File: config.mk
export PLATFORM = ihp-sg13g2
export DESIGN_NAME = seq_magnitude_comparator
export DESIGN_NICKNAME = d
export VERILOG_FILES = /design/src/rtl/cmp_pkg.sv /design/src/rtl/seq_magnitude_comparator_digit_compare.sv /design/src/rtl/seq_magnitude_comparator.sv
export SDC_FILE = /design/constraint.sdc
export NUM_CORES = 1
export LEC_CHECK = 0
export ABC_AREA = 1
export BUFFER_PORTS_ARGS = -buffer_cell sg13g2_buf_2
export CAP_MARGIN = 20
export CORE_MARGIN = 20
export CORE_UTILIZATION = 45
export DETAILED_ROUTE_END_ITERATION = 12
export GPL_TIMING_DRIVEN = 0
export PLACE_DENSITY = 0.76
export SLEW_MARGIN = 10
export SYNTH_ARGS = -nofsm -noshare
export SYNTH_HDL_FRONTEND = slang
export SYNTH_HIERARCHICAL = 1
export SYNTH_SLANG_ARGS = --single-unit
File: constraint.sdc
create_clock -name clk -period 1.3 [get_ports clk]
set_clock_uncertainty 0.15 [all_clocks]
set_input_delay 0.065 -clock clk [delete_from_list [all_inputs] [get_ports clk]]
set_output_delay 0.065 -clock clk [all_outputs]
set_load 0.02 [all_outputs]
File: src/rtl/cmp_pkg.sv
// Shared types and helpers for the sequential magnitude comparator.
package cmp_pkg;

    typedef enum logic {
        IDLE = 1'b0,
        RUN  = 1'b1
    } state_t;

    typedef struct packed {
        logic gt;
        logic et;
        logic lt;
    } result_t;

    localparam result_t RES_NONE = '{gt: 1'b0, et: 1'b0, lt: 1'b0};
    localparam result_t RES_GT   = '{gt: 1'b1, et: 1'b0, lt: 1'b0};
    localparam result_t RES_ET   = '{gt: 1'b0, et: 1'b1, lt: 1'b0};
    localparam result_t RES_LT   = '{gt: 1'b0, et: 1'b0, lt: 1'b1};

    // Digit counter width; a single-digit operand still needs one bit.
    function automatic int unsigned cnt_width(input int unsigned n);
        return ($clog2(n) < 1) ? 1 : $clog2(n);
    endfunction

endpackage

File: src/rtl/seq_magnitude_comparator_digit_compare.sv
// Combinational unsigned compare of one DIGIT-bit slice.
module digit_compare #(
    parameter int unsigned DIGIT = 2
) (
    input  logic [DIGIT-1:0] a,
    input  logic [DIGIT-1:0] b,
    output logic             gt_c,
    output logic             eq_c,
    output logic             lt_c
);

    assign gt_c = (a > b);
    assign eq_c = (a == b);
    assign lt_c = (a < b);

endmodule

File: src/rtl/seq_magnitude_comparator.sv
// Multi-cycle MSB-first magnitude comparator with early exit on the first
// differing digit; signed mode uses an offset-binary mapping of both operands.
module seq_magnitude_comparator
    import cmp_pkg::*;
#(
    parameter int unsigned WIDTH = 16,
    parameter int unsigned DIGIT = 2
) (
    input  logic             clk,
    input  logic             rst_n,
    input  logic             start,
    input  logic [WIDTH-1:0] A,
    input  logic [WIDTH-1:0] B,
    input  logic             signed_mode,
    output logic             busy,
    output logic             done,
    output logic             GT,
    output logic             ET,
    output logic             LT
);

    localparam int unsigned N  = WIDTH / DIGIT;
    localparam int unsigned CW = cnt_width(N);

    generate
        if (DIGIT == 0 || WIDTH < DIGIT || (WIDTH % DIGIT) != 0) begin : g_bad_params
            $error("seq_magnitude_comparator: WIDTH must be a non-zero multiple of DIGIT");
        end
    endgenerate

    state_t           state_q, state_d;
    logic [WIDTH-1:0] sa_q, sa_d;
    logic [WIDTH-1:0] sb_q, sb_d;
    logic [CW-1:0]    cnt_q, cnt_d;
    result_t          res_q, res_d;
    logic             done_q, done_d;
    logic             busy_q, busy_d;

    logic d_gt, d_eq, d_lt;

    digit_compare #(.DIGIT(DIGIT)) u_digit_compare (
        .a    (sa_q[WIDTH-1 -: DIGIT]),
        .b    (sb_q[WIDTH-1 -: DIGIT]),
        .gt_c (d_gt),
        .eq_c (d_eq),
        .lt_c (d_lt)
    );

    always_ff @(posedge clk or negedge rst_n) begin
        if (!rst_n) begin
            state_q <= IDLE;
            sa_q    <= '0;
            sb_q    <= '0;
            cnt_q   <= '0;
            res_q   <= RES_NONE;
            done_q  <= 1'b0;
            busy_q  <= 1'b0;
        end else begin
            state_q <= state_d;
            sa_q    <= sa_d;
            sb_q    <= sb_d;
            cnt_q   <= cnt_d;
            res_q   <= res_d;
            done_q  <= done_d;
            busy_q  <= busy_d;
        end
    end

    always_comb begin
        state_d = state_q;
        sa_d    = sa_q;
        sb_d    = sb_q;
        cnt_d   = cnt_q;
        res_d   = res_q;
        done_d  = 1'b0;
        busy_d  = busy_q;

        case (state_q)
            IDLE: begin
                if (start) begin
                    // Flipping both MSBs turns a two's-complement order into an unsigned one.
                    sa_d            = A;
                    sb_d            = B;
                    sa_d[WIDTH-1]   = A[WIDTH-1] ^ signed_mode;
                    sb_d[WIDTH-1]   = B[WIDTH-1] ^ signed_mode;
                    cnt_d           = '0;
                    busy_d          = 1'b1;
                    state_d         = RUN;
                end
            end
            RUN: begin
                if (d_gt || d_lt) begin
                    res_d   = d_gt ? RES_GT : RES_LT;
                    done_d  = 1'b1;
                    busy_d  = 1'b0;
                    state_d = IDLE;
                end else if (d_eq && cnt_q == CW'(N - 1)) begin
                    res_d   = RES_ET;
                    done_d  = 1'b1;
                    busy_d  = 1'b0;
                    state_d = IDLE;
                end else begin
                    sa_d  = WIDTH'(sa_q << DIGIT);
                    sb_d  = WIDTH'(sb_q << DIGIT);
                    cnt_d = CW'(cnt_q + 1'b1);
                end
            end
            default: begin
                state_d = IDLE;
            end
        endcase
    end

    assign busy = busy_q;
    assign done = done_q;
    assign GT   = res_q.gt;
    assign ET   = res_q.et;
    assign LT   = res_q.lt;

endmodule

Word level (Yosys, flattened, before mapping)

Cells that the tools add are included.

Register bits after elaboration: 41
Bits of input ports: 36
Output and inout bits: 5
Word-level logic and storage cells: 53

Add/subtract/negate cells: 1
$lt $le $gt $ge: 2
Eq/ne operators: 6
Muxes and demuxes: 26
Bitwise logic cells: 3
Reduce and logical (&&, ||, !) cells: 6

Operator list:

| cell                                                            | count |
|---|---|
| 16-bit two-way mux                                              | 6 |
| 16-bit one-hot mux with 2 select lines                          | 2 |
| 3-bit two-way mux                                               | 6 |
| 1-bit two-way mux                                               | 9 |
| 2-bit != test, second input constant                            | 3 |
| 3-bit one-hot mux with 2 select lines                           | 1 |
| 1-bit one-hot mux with 2 select lines                           | 2 |
| 2-bit AND reduction                                             | 2 |
| 3-bit by 1-bit adder with 3-bit output, second input constant   | 1 |
| 3-bit == test, second input constant                            | 1 |
| 3-bit by 1-bit != test with 1-bit output, second input constant | 1 |
| 3-bit AND reduction                                             | 1 |
| 2-bit == test                                                   | 1 |
| 2-bit > comparator                                              | 1 |
| 2-bit less-than comparator                                      | 1 |
| 2-bit nonzero test                                              | 1 |
| 1-bit XOR                                                       | 2 |
| 1-bit logical AND                                               | 1 |
| 1-bit logical OR                                                | 1 |
| 1-bit NOT                                                       | 1 |

Depth between registers and ports, before layout

Gate-level depths: netlist (run 1).

Word-level depth: 5
Gate-level depth with buffers: 11
Mapped depth without buffers: 9

By module

The synthesis (run 1) kept the hierarchy.

Modules (own cells, without submodules):

| module                   | instances | cells each | area each (um^2) |
|---|---|---|---|
| seq_magnitude_comparator | 1         | 219        | 4,006.2 |
| digit_compare            | 1         | 12         | 107.0 |

Least setup slack after synthesis (run 1)

OpenSTA, ideal clock, no wires.

Path kind: register to register
Start: reg sb_q[15]
End: reg cnt_q[1]
Library setup time: 0.118 ns
Arrival: 0.930 ns
Required time: 1.032 ns
Slack: 0.102 ns
Cell stages (with the launch flop): 11
Clock period less this slack: 1.198 ns
Cell sequence: dfrbpq_1 nor2_2 inv_1 a21oi_1 nor2_2 nand3_1 buf_8 nand2_2 buf_8 nand2_2 nand2_2

Longest elaborated chain between the ends: 4

Ends and longest elaborated chain:

| what                          | RTL line                                     | text |
|---|---|---|
| start, declared               | seq_magnitude_comparator.sv:33               | `logic [WIDTH-1:0] sb_q, sb_d;` |
| start signal, assigned        | seq_magnitude_comparator.sv:53               | `sb_q <= '0;` |
| start signal, assigned        | seq_magnitude_comparator.sv:61               | `sb_q <= sb_d;` |
| 2-bit > comparator            | seq_magnitude_comparator_digit_compare.sv:12 | `assign gt_c = (a > b);` |
| via d_gt                      | seq_magnitude_comparator.sv:39               | `logic d_gt, d_eq, d_lt;` |
| 1-bit logical OR              | seq_magnitude_comparator.sv:92               | `if (d_gt \|\| d_lt) begin` |
| 2-bit != test (no line)       | -                                            |  |
| 3-bit AND reduction (no line) | -                                            |  |
| end signal, assigned          | seq_magnitude_comparator.sv:62               | `cnt_q <= cnt_d;` |
| end, declared                 | seq_magnitude_comparator.sv:34               | `logic [CW-1:0] cnt_q, cnt_d;` |

The timed path passes the listed nets, and every way through them passes these cells.
A chain may end at the register's enable or synchronous reset.

Final worst setup path (run 1)

Start: reg state_q
End: reg sb_q[2]

Longest elaborated chain between the ends: 3

Ends and longest elaborated chain:

| what                          | RTL line                       | text |
|---|---|---|
| start, declared               | seq_magnitude_comparator.sv:31 | `state_t state_q, state_d;` |
| start signal, assigned        | seq_magnitude_comparator.sv:59 | `state_q <= state_d;` |
| 1-bit NOT                     | -                              |  |
| 2-bit != test (no line)       | -                              |  |
| 3-bit AND reduction (no line) | -                              |  |

Several ways; a longest one is shown, not always the timed one.

==> results of run 1 <==
critical path: stages, from the launching register on:
cell	delay [ps]
dfrbpq_1	210
buf_8	90
inv_2	40
nand2_1	80
buf_2	110
buf_4	120
buf_2	100
buf_2	130
nand3_1	140
nand2_2	60
power by group through the flow:
stage / Clock [uW] / Sequential (uW) / Combinational, uW
finish: 573 / 2770 / 3300
global route: 644 / 2810 / 3520
CTS: 588 / 2760 / 3080
detailed placement: 0 / 2770 / 2420
global placement: 0 / 2760 / 2260
floorplan: 0 / 2750 / 1840
routing by layer:
layer	vias up	wire length, um
Metal4	0	167
Metal5	-	0
Metal3	41	3370
Metal1	1044	-
Metal2	888	5360
layout by cell type (no fill, tap or decap), types with 3 or more instances in the layout:
cell type / instances
nand2_1: 15
buf_16: 3
nand2b_1: 3
mux2_1: 26
buf_4: 12
dfrbpq_2: 3
inv_2: 3
nand3_1: 36
xnor2_1: 3
o21ai_1: 6
a21oi_2: 3
buf_8: 12
nand2_2: 63
dlygate4sd3_1: 32
nor2_1: 3
dfrbpq_1: 38
buf_2: 50
inv_1: 13
buf_1: 24
cell type report:
class / count / area, um2 / area share (%)
timing repair buffer: 109 / 1410 / 24.6
clock inverter: 7 / 38.1 / 0.666
sequential: 41 / 2010 / 35.2
inverter: 10 / 65.3 / 1.14
clock buffer: 9 / 131 / 2.28
multi-input combinational: 165 / 1860 / 32.5
buffer: 15 / 203 / 3.55
state kept, by name, indices dropped and copies added, names as in the netlist:
signal / flops
ET: 1
GT: 1
LT: 1
busy: 1
cnt_q: 3
done: 1
sa_q: 16
sb_q: 16
state_q: 1
cell usage after synthesis (3+ instances only):
library cell | instances | area, um2
nand2_1 | 17 | 123
buf_8 | 5 | 118
nand2b_1 | 3 | 27.2
nor2_1 | 3 | 21.8
mux2_1 | 26 | 472
o21ai_1 | 6 | 54.4
dfrbpq_1 | 41 | 2010
xnor2_1 | 3 | 43.5
nand3_1 | 36 | 327
buf_1 | 3 | 21.8
buf_2 | 7 | 63.5
nand2_2 | 61 | 664
inv_1 | 8 | 43.5
stage by stage:
| step | utilization (%) | hold WS [ps] | std cells | TNS, ps |
|---|---|---|---|---|
| 2_1_floorplan | - | 12.0 | 231 | 0 |
| 3_3_place_gp | 51.9 | 85.9 | 271 | -121 |
| 3_5_place_dp | 53.6 | 87.6 | 291 | -13170 |
| 4_1_cts | 66.0 | 9.08 | 361 | -1030 |
| 5_1_grt | 66.4 | 19.0 | 356 | -3140 |
| 6_report | 66.4 | 24.0 | 356 | -621 |
kinds of logic after synthesis:
logic type	share of synthesized area [%]
and+or+nand+nor	30.2
DFF	48.8
muxes	11.5
buffers and inverters	6.35
AOI/OAI and AO/OA	2.12
xor gates and xnor gates	1.06
timing repair:
| item | 4_1_cts | 5_1_grt |
|---|---|---|
| gates resized for setup | 37 | 13 |
| pin swaps | 8 | 9 |
| setup buffers | 22 | 4 |
| setup endpoints to repair | 36 | 40 |
| hold endpoints to repair | 32 | 0 |
| hold buffers | 32 | 0 |
worst max-delay path by stage:
| stage | from | endpoint | slack (ps) | cells past startpoint |
|---|---|---|---|---|
| finish | state_q | sb_q[2] | -50 | 9 |
| floorplan | sb_q[15] | cnt_q[1] | 100 | 10 |
| global route | sa_q[15] | sa_q[7] | -120 | 11 |
| global placement | sb_q[14] | sa_q[13] | -10 | 9 |
| CTS | sa_q[15] | sb_q[12] | -50 | 12 |
| detailed placement | sb_q[15] | sb_q[12] | -460 | 12 |
==> impl_metrics.sql, run 1 <==
INSERT INTO impl_metrics (metric_group, metric, value, unit) VALUES
('floorplanning', 'n_tap_cell', '0', ''),
('place', 'pre_cts_ws', '-456', 'ps'),
('drt', 'routedWlPerCell', '25.0', 'um'),
('worst_setup_path', 'timing.setup.critical_path_class', 'reg2reg', ''),
('timing', 'pins_over_their_fanout_limit', '0', ''),
('global_routing', 'maximum_number_of_pins_on_one_net_before_global_route_repair', '9', ''),
('global_routing', 'groute.layer.metal3.usage', '9.40', '%'),
('pwr', 'power.leakage', '0.240', 'uW'),
('layout', 'num-fill-cells', '391', ''),
('floorplanning', 'coreArea', '8620', 'um2'),
('yosys', 'netlist-cell-type-count', '20', ''),
('drt', 'drt_wl_total', '8.90', 'mm'),
('global_routing', 'grtUsagemetal4', '0', '%'),
('timing', 'final_worst_path_cycle_share', '104', '%'),
('run', 'max-cap-violations', '0', ''),
('drt', 'number_of_vias_in_the_routed_layout', '1973', ''),
('place', 'placement.cell_area', '4620', 'um2'),
('pwr', 'power_density_over_the_cells', '1160', 'nW/um2'),
('yosys', 'synth_area_per_cell', '17.8', 'um2'),
('pwr', 'p_seq_share', '41.6', '%'),
('pwr', 'p_sw', '2000', 'uW'),
('worst_setup_path', 'arrival_time_of_the_worst_setup_path', '1310', 'ps'),
('clock_network', 'max-clock-path-buffers', '2', ''),
('global_routing', 'grtUsageTotal', '6.85', '%'),
('global_routing', 'global_route.peak_usage_layer', 'Metal2', ''),
('pwr', 'pwr-share-comb', '49.7', '%'),
('worst_setup_path', 'ff2ff_path_depth', '9', ''),
('place', 'count_of_port_buffers_added_during_placement', '40', ''),
('pwr', 'finalPower', '6640', 'uW'),
('global_routing', 'metal2_usage', '19.2', '%'),
('worst_setup_path', 'reg2reg_slack', '-50', 'ps'),
('layout', 'finalNetCount', '387', ''),
('yosys', 'syn_std_cell_area', '4110', 'um2'),
('drt', 'dr.first_iter.drc_count', '115', ''),
('worst_setup_path', 'regToRegStartpoint', 'state_q', ''),
('layout', 'synth_to_final_area_change', '39.1', '%'),
('clock_network', 'tritoncts', 'done', ''),
('yosys', 'ys_warn_count', '4', ''),
('floorplanning', 'initial_utilization', '47.7', '%'),
('timing', 'finalWorstPathRequiredPeriod', '1350', 'ps'),
('floorplanning', 'fp.dieArea', '18400', 'um2'),
('run_status', 'failed_checks', 'setup timing', ''),
('layout', 'post_route_cell_area', '5720', 'um2'),
('pwr', 'vdd_drop_max', '0.0109', 'V'),
('yosys', 'synth_seq_cells', '41', ''),
('floorplanning', 'core.rowCount', '24', ''),
('run_status', 'status', 'finished, violations left', ''),
('yosys', 'yosysSeqAreaShare', '48.8', '%'),
('clock_network', 'cts_made_buffers', '9', ''),
('timing', 'max_freq', '741', 'MHz'),
('worst_hold_path', 'whs_path_depth', '5', ''),
('floorplanning', 'ports', '41', ''),
('timing', 'setup_ws', '-49.2', 'ps'),
('timing', 'max-slew-margin-rel', '90.4', '%'),
('pwr', 'internal_power', '4640', 'uW'),
('clock_network', 'cts_htree_levels', '3', ''),
('worst_hold_path', 'hp-start', 'signed_mode', ''),
('clock_network', 'worst_skew_pair_later_pin_latency', '230', 'ps'),
('layout', 'insertedDiodeCount', '0', ''),
('timing', 'rsz0062_at_grt', 'yes', ''),
('drt', 'antenna_violating_nets_post_route', '0', ''),
('layout', 'layout-drive-gt1-share', '43.3', '%'),
('timing', 'report.final.slew_viol_count', '0', ''),
('worst_setup_path', 'crit_path_start_kind', 'flip-flop', ''),
('worst_setup_path', 'worstSetupEndpointType', 'flip-flop', ''),
('global_routing', 'grt_pass1_vias', '2099', ''),
('timing', 'finalSetupViolations', '29', ''),
('yosys', 'post_synth_inst_count', '231', ''),
('clock_network', 'cts_root_buffer', 'buf_4', ''),
('floorplanning', 'die-height', '136', 'um'),
('clock_network', 'sinks_on_the_clock_net', '41', '');
(Power assumes the default switching activity.)
==> inputs of run 2 (changes only) <==
--- a/config.mk
+++ b/config.mk
@@ -5,14 +5,13 @@
 export SDC_FILE = /design/constraint.sdc
 export NUM_CORES = 1
 export LEC_CHECK = 0
-export ABC_AREA = 1
 export BUFFER_PORTS_ARGS = -buffer_cell sg13g2_buf_2
 export CAP_MARGIN = 20
 export CORE_MARGIN = 20
-export CORE_UTILIZATION = 45
+export CORE_UTILIZATION = 51
 export DETAILED_ROUTE_END_ITERATION = 12
 export GPL_TIMING_DRIVEN = 0
-export PLACE_DENSITY = 0.76
+export PLACE_DENSITY = 0.83
 export SLEW_MARGIN = 10
 export SYNTH_ARGS = -nofsm -noshare
 export SYNTH_HDL_FRONTEND = slang
==> run 2 against run 1 <==
  * The flow still finishes with violations (setup timing)
  * Synthesized cell count up 14%
  * Utilization up 12 points
  * Count of clock-buffer cells in the layout unchanged
  * Die area down 7.4%
  * Flip-flop and latch count unchanged
  * Critical endpoint is now sb_q[14]
==> impl_metrics.sql, run 2 <==
INSERT INTO impl_metrics (metric_group, metric, value, unit) VALUES
('run_status', 'status', 'finished, violations left', ''),
('run_status', 'failed_checks', 'setup timing', ''),
('floorplanning', 'die_w', '130', 'um'),
('timing', 'final.hold.worst_slack', '13.4', 'ps'),
('clock_network', 'cts_made_buffers', '9', ''),
('global_routing', 'grt_overflow_total', '0', ''),
('drt', 'vias_per_cell', '6.46', ''),
('worst_setup_path', 'arrival_time_of_the_worst_setup_path', '1390', 'ps'),
('clock_network', 'clock_edge_transition_at_the_registers_on_the_reported_setup_and_hold_paths', '50', 'ps'),
('clock_network', 'max-clock-path-buffers', '2', ''),
('floorplanning', 'initial_utilization', '53.2', '%'),
('layout', 'insertedDiodeCount', '0', ''),
('yosys', 'synth.top_cells.by_area', 'dfrbpq_1 (48%), a22oi_1 (7.0%), o21ai_1 (7.0%), a21oi_1 (6.7%), nand2b_1 (5.7%)', ''),
('place', 'count_of_port_buffers_added_during_placement', '39', ''),
('drt', 'detailedRoute.firstPassIterationCount', '4', ''),
('yosys', 'netlist.area_leader.share', '48.1', '%'),
('yosys', 'yosysSeqAreaShare', '48.1', '%'),
('yosys', 'synth_area_per_cell', '15.8', 'um2'),
('worst_setup_path', 'crit_path_start_kind', 'flip-flop', ''),
('layout', 'synth_to_final_area_change', '47.8', '%'),
('layout', 'finalNetCount', '439', ''),
('worst_setup_path', 'worstPathMaxFanout', '8', ''),
('global_routing', 'first_pass_grt_wire_length', '16.9', 'mm'),
('global_routing', 'antenna_violations_before_repair', '0', ''),
('place', 'placement.cell_area', '4730', 'um2'),
('drt', 'routedWlPerCell', '27.3', 'um'),
('timing', 'pins_over_their_fanout_limit', '0', ''),
('pwr', 'power_density_over_the_cells', '1270', 'nW/um2'),
('clock_network', 'worst_skew_pair_later_pin_latency', '230', 'ps'),
('pwr', 'power.leakage', '0.170', 'uW'),
('yosys', 'netlist-cell-type-count', '26', ''),
('worst_setup_path', 'ff2ff_path_depth', '10', ''),
('worst_setup_path', 'critical_path_required', '1240', 'ps'),
('layout', 'layout_top_registers', 'sa_q x16, sb_q x16, cnt_q x3', ''),
('yosys', 'post_synth_inst_count', '264', ''),
('place', 'post-dp-hpwl', '7.03', 'mm'),
('timing', 'finalSetupViolations', '37', ''),
('place', 'finalWeightedCongestion', '0.525', ''),
('drt', 'drt_wl_total', '11.1', 'mm'),
('floorplanning', 'die-height', '130', 'um'),
('global_routing', 'maximum_number_of_pins_on_one_net_before_global_route_repair', '9', ''),
('layout', 'post-route-util', '78.6', '%'),
('clock_network', 'cts_root_buffer', 'buf_4', ''),
('worst_setup_path', 'worstSetupEndpointType', 'flip-flop', ''),
('timing', 'transition_at_the_pin_with_the_smallest_max_transition_slack', '275', 'ps'),
('drt', 'antenna_violating_nets_post_route', '0', ''),
('floorplanning', 'coreArea', '7850', 'um2'),
('yosys', 'ys_warn_count', '4', ''),
('layout', 'sequential_cell_area', '2020', 'um2'),
('place', 'pre_cts_ws', '-520', 'ps'),
('global_routing', 'grtUsageTotal', '8.79', '%'),
('worst_hold_path', 'timing.hold.worst.class', 'in2reg', ''),
('clock_network', 'tritoncts', 'done', ''),
('yosys', 'post_synth_most_frequent_cells', 'dfrbpq_1 (41), o21ai_1 (32), a21oi_1 (31), nand2_1 (28), a22oi_1 (27)', ''),
('yosys', 'synthesis.nets', '300', ''),
('clock_network', 'sinks_on_the_clock_net', '41', ''),
('layout', 'num-fill-cells', '294', ''),
('drt', 'number_of_vias_in_the_routed_layout', '2635', ''),
('clock_network', 'cts_htree_levels', '3', ''),
('layout', 'mostFrequentLayoutCells', 'buf_2 (52), buf_1 (46), dfrbpq_1 (36)', ''),
('floorplanning', 'core.rowCount', '23', ''),
('timing', 'max_freq', '690', 'MHz'),
('layout', 'post_route_cell_area', '6170', 'um2'),
('floorplanning', 'fp.dieArea', '17000', 'um2'),
('pwr', 'vdd_drop_max', '0.00981', 'V'),
('worst_setup_path', 'timing.setup.critical_path_class', 'reg2reg', ''),
('timing', 'setup_ws', '-148', 'ps'),
('layout', 'final_common_cell', 'buf_2', ''),
('floorplanning', 'n_tap_cell', '0', ''),
('timing', 'report.final.slew_viol_count', '0', ''),
('global_routing', 'grt_pass1_vias', '2559', ''),
('drt', 'drc', '0', ''),
('timing', 'totalNegativeSetupSlack', '-3070', 'ps'),
('floorplanning', 'ports', '41', ''),
('yosys', 'syn_std_cell_area', '4170', 'um2'),
('layout', 'multi_input_gate_area_in_the_final_layout', '2060', 'um2'),
('timing', 'finalWorstPathRequiredPeriod', '1450', 'ps'),
('timing', 'hold_viol_final', '0', ''),
('worst_hold_path', 'whs_path_depth', '4', ''),
('timing', 'max-slew-margin-rel', '89.0', '%'),
('yosys', 'synth_seq_cells', '41', ''),
('yosys', 'synth-main-ff-cell', 'dfrbpq_1', ''),
('yosys', 'synthDominantAreaCellType', 'dfrbpq_1', ''),
('timing', 'rsz0062_at_grt', 'yes', ''),
('yosys', 'synth_most_common_cell', 'dfrbpq_1', ''),
('timing', 'final_worst_path_cycle_share', '111', '%'),
('layout', 'layout-drive-gt1-share', '34.3', '%'),
('run', 'max-cap-violations', '0', ''),
('drt', 'dr.first_iter.drc_count', '243', '');
==> run 2: cell count changes in the layout (fill, tap and decap cells not counted), moves of 4 or more <==
cell / before / now
buf_1: 24 / 46
mux2_1: 26 / 0
buf_8: 12 / 8
a21oi_2: 3 / 24
buf_16: 3 / 7
nand2_2: 63 / 21
nand2b_1: 3 / 26
nand2_1: 15 / 8
nor2_2: 2 / 6
o21ai_1: 6 / 32
and2_1: 0 / 5
a22oi_1: 0 / 27
nand3_1: 36 / 9
a21oi_1: 0 / 17
==> run 2: metrics by stage <==
stage                     power, uW  cells
after floorplan                4630    264
after global placement         5120    303
after detailed placement       5380    331
after CTS                      7350    404
after global routing           8200    408
final                          7820    408
==> run 2: final timing paths <==
check / startpoint / to / slack (ps)
worst max-delay path: sa_q[14] / sb_q[14] / -150
worst min-delay path: signed_mode / sb_q[15] / 10
max in group asynchronous: rst_n / sb_q[13] / 80
min in group asynchronous: rst_n / sa_q[4] / 350
worst min register to register: ET / ET / 140
worst max register to register: sa_q[14] / sb_q[14] / -150
==> run 2: cells by family after synthesis <==
kind of cell	after synthesis	synth area share, %
flops	41	48.1
xor+xnor	3	1.04
compound gates	105	25.8
buf+inv	27	6.82
simple gates	88	18.2
==> run 2: report_power, final <==
group | internal (uW) | total, uW | switching (uW)
combinational | 2340 | 4250 | 1910
clock | 271 | 578 | 307
sequential | 2590 | 2990 | 398
==> run 2: final cells by class <==
| class | instances | share of cell area (%) |
|---|---|---|
| Buffer | 20 | 4.35 |
| Clock buffer | 9 | 2.12 |
| Sequential cell | 41 | 32.7 |
| Multi-Input combinational cell | 196 | 33.4 |
| Clock inverter | 7 | 0.618 |
| Inverter | 7 | 0.647 |
| Timing Repair Buffer | 128 | 26.1 |
==> run 2: worst max-delay path, stage by stage, from the launching register on <==
cell      delay (ps)
dfrbpq_2         230
nor2b_2          180
a21oi_2           90
nor2_2            80
buf_1             90
nor2_2            50
nand2_2           90
buf_8            110
buf_16            70
nand2_1           60
a22oi_1          110
==> run 2: what timing repair did <==
| item | in CTS | in global routing |
|---|---|---|
| setup buffers | 26 | 5 |
| hold buffers | 33 | 0 |
| hold endpoints to repair | 34 | 0 |
| resized for setup | 66 | 21 |
| gates cloned | 0 | 0 |
| setup endpoints to repair | 37 | 39 |
| pin swaps | 26 | 23 |
==> run 2: per-layer routing <==
metal | up-vias | routed length (um) | global-route usage, %
Metal5 | - | 27 | 0
Metal4 | 4 | 1280 | 0.634
Metal3 | 178 | 4490 | 12.5
Metal2 | 1194 | 5350 | 23.6
Metal1 | 1259 | - | -
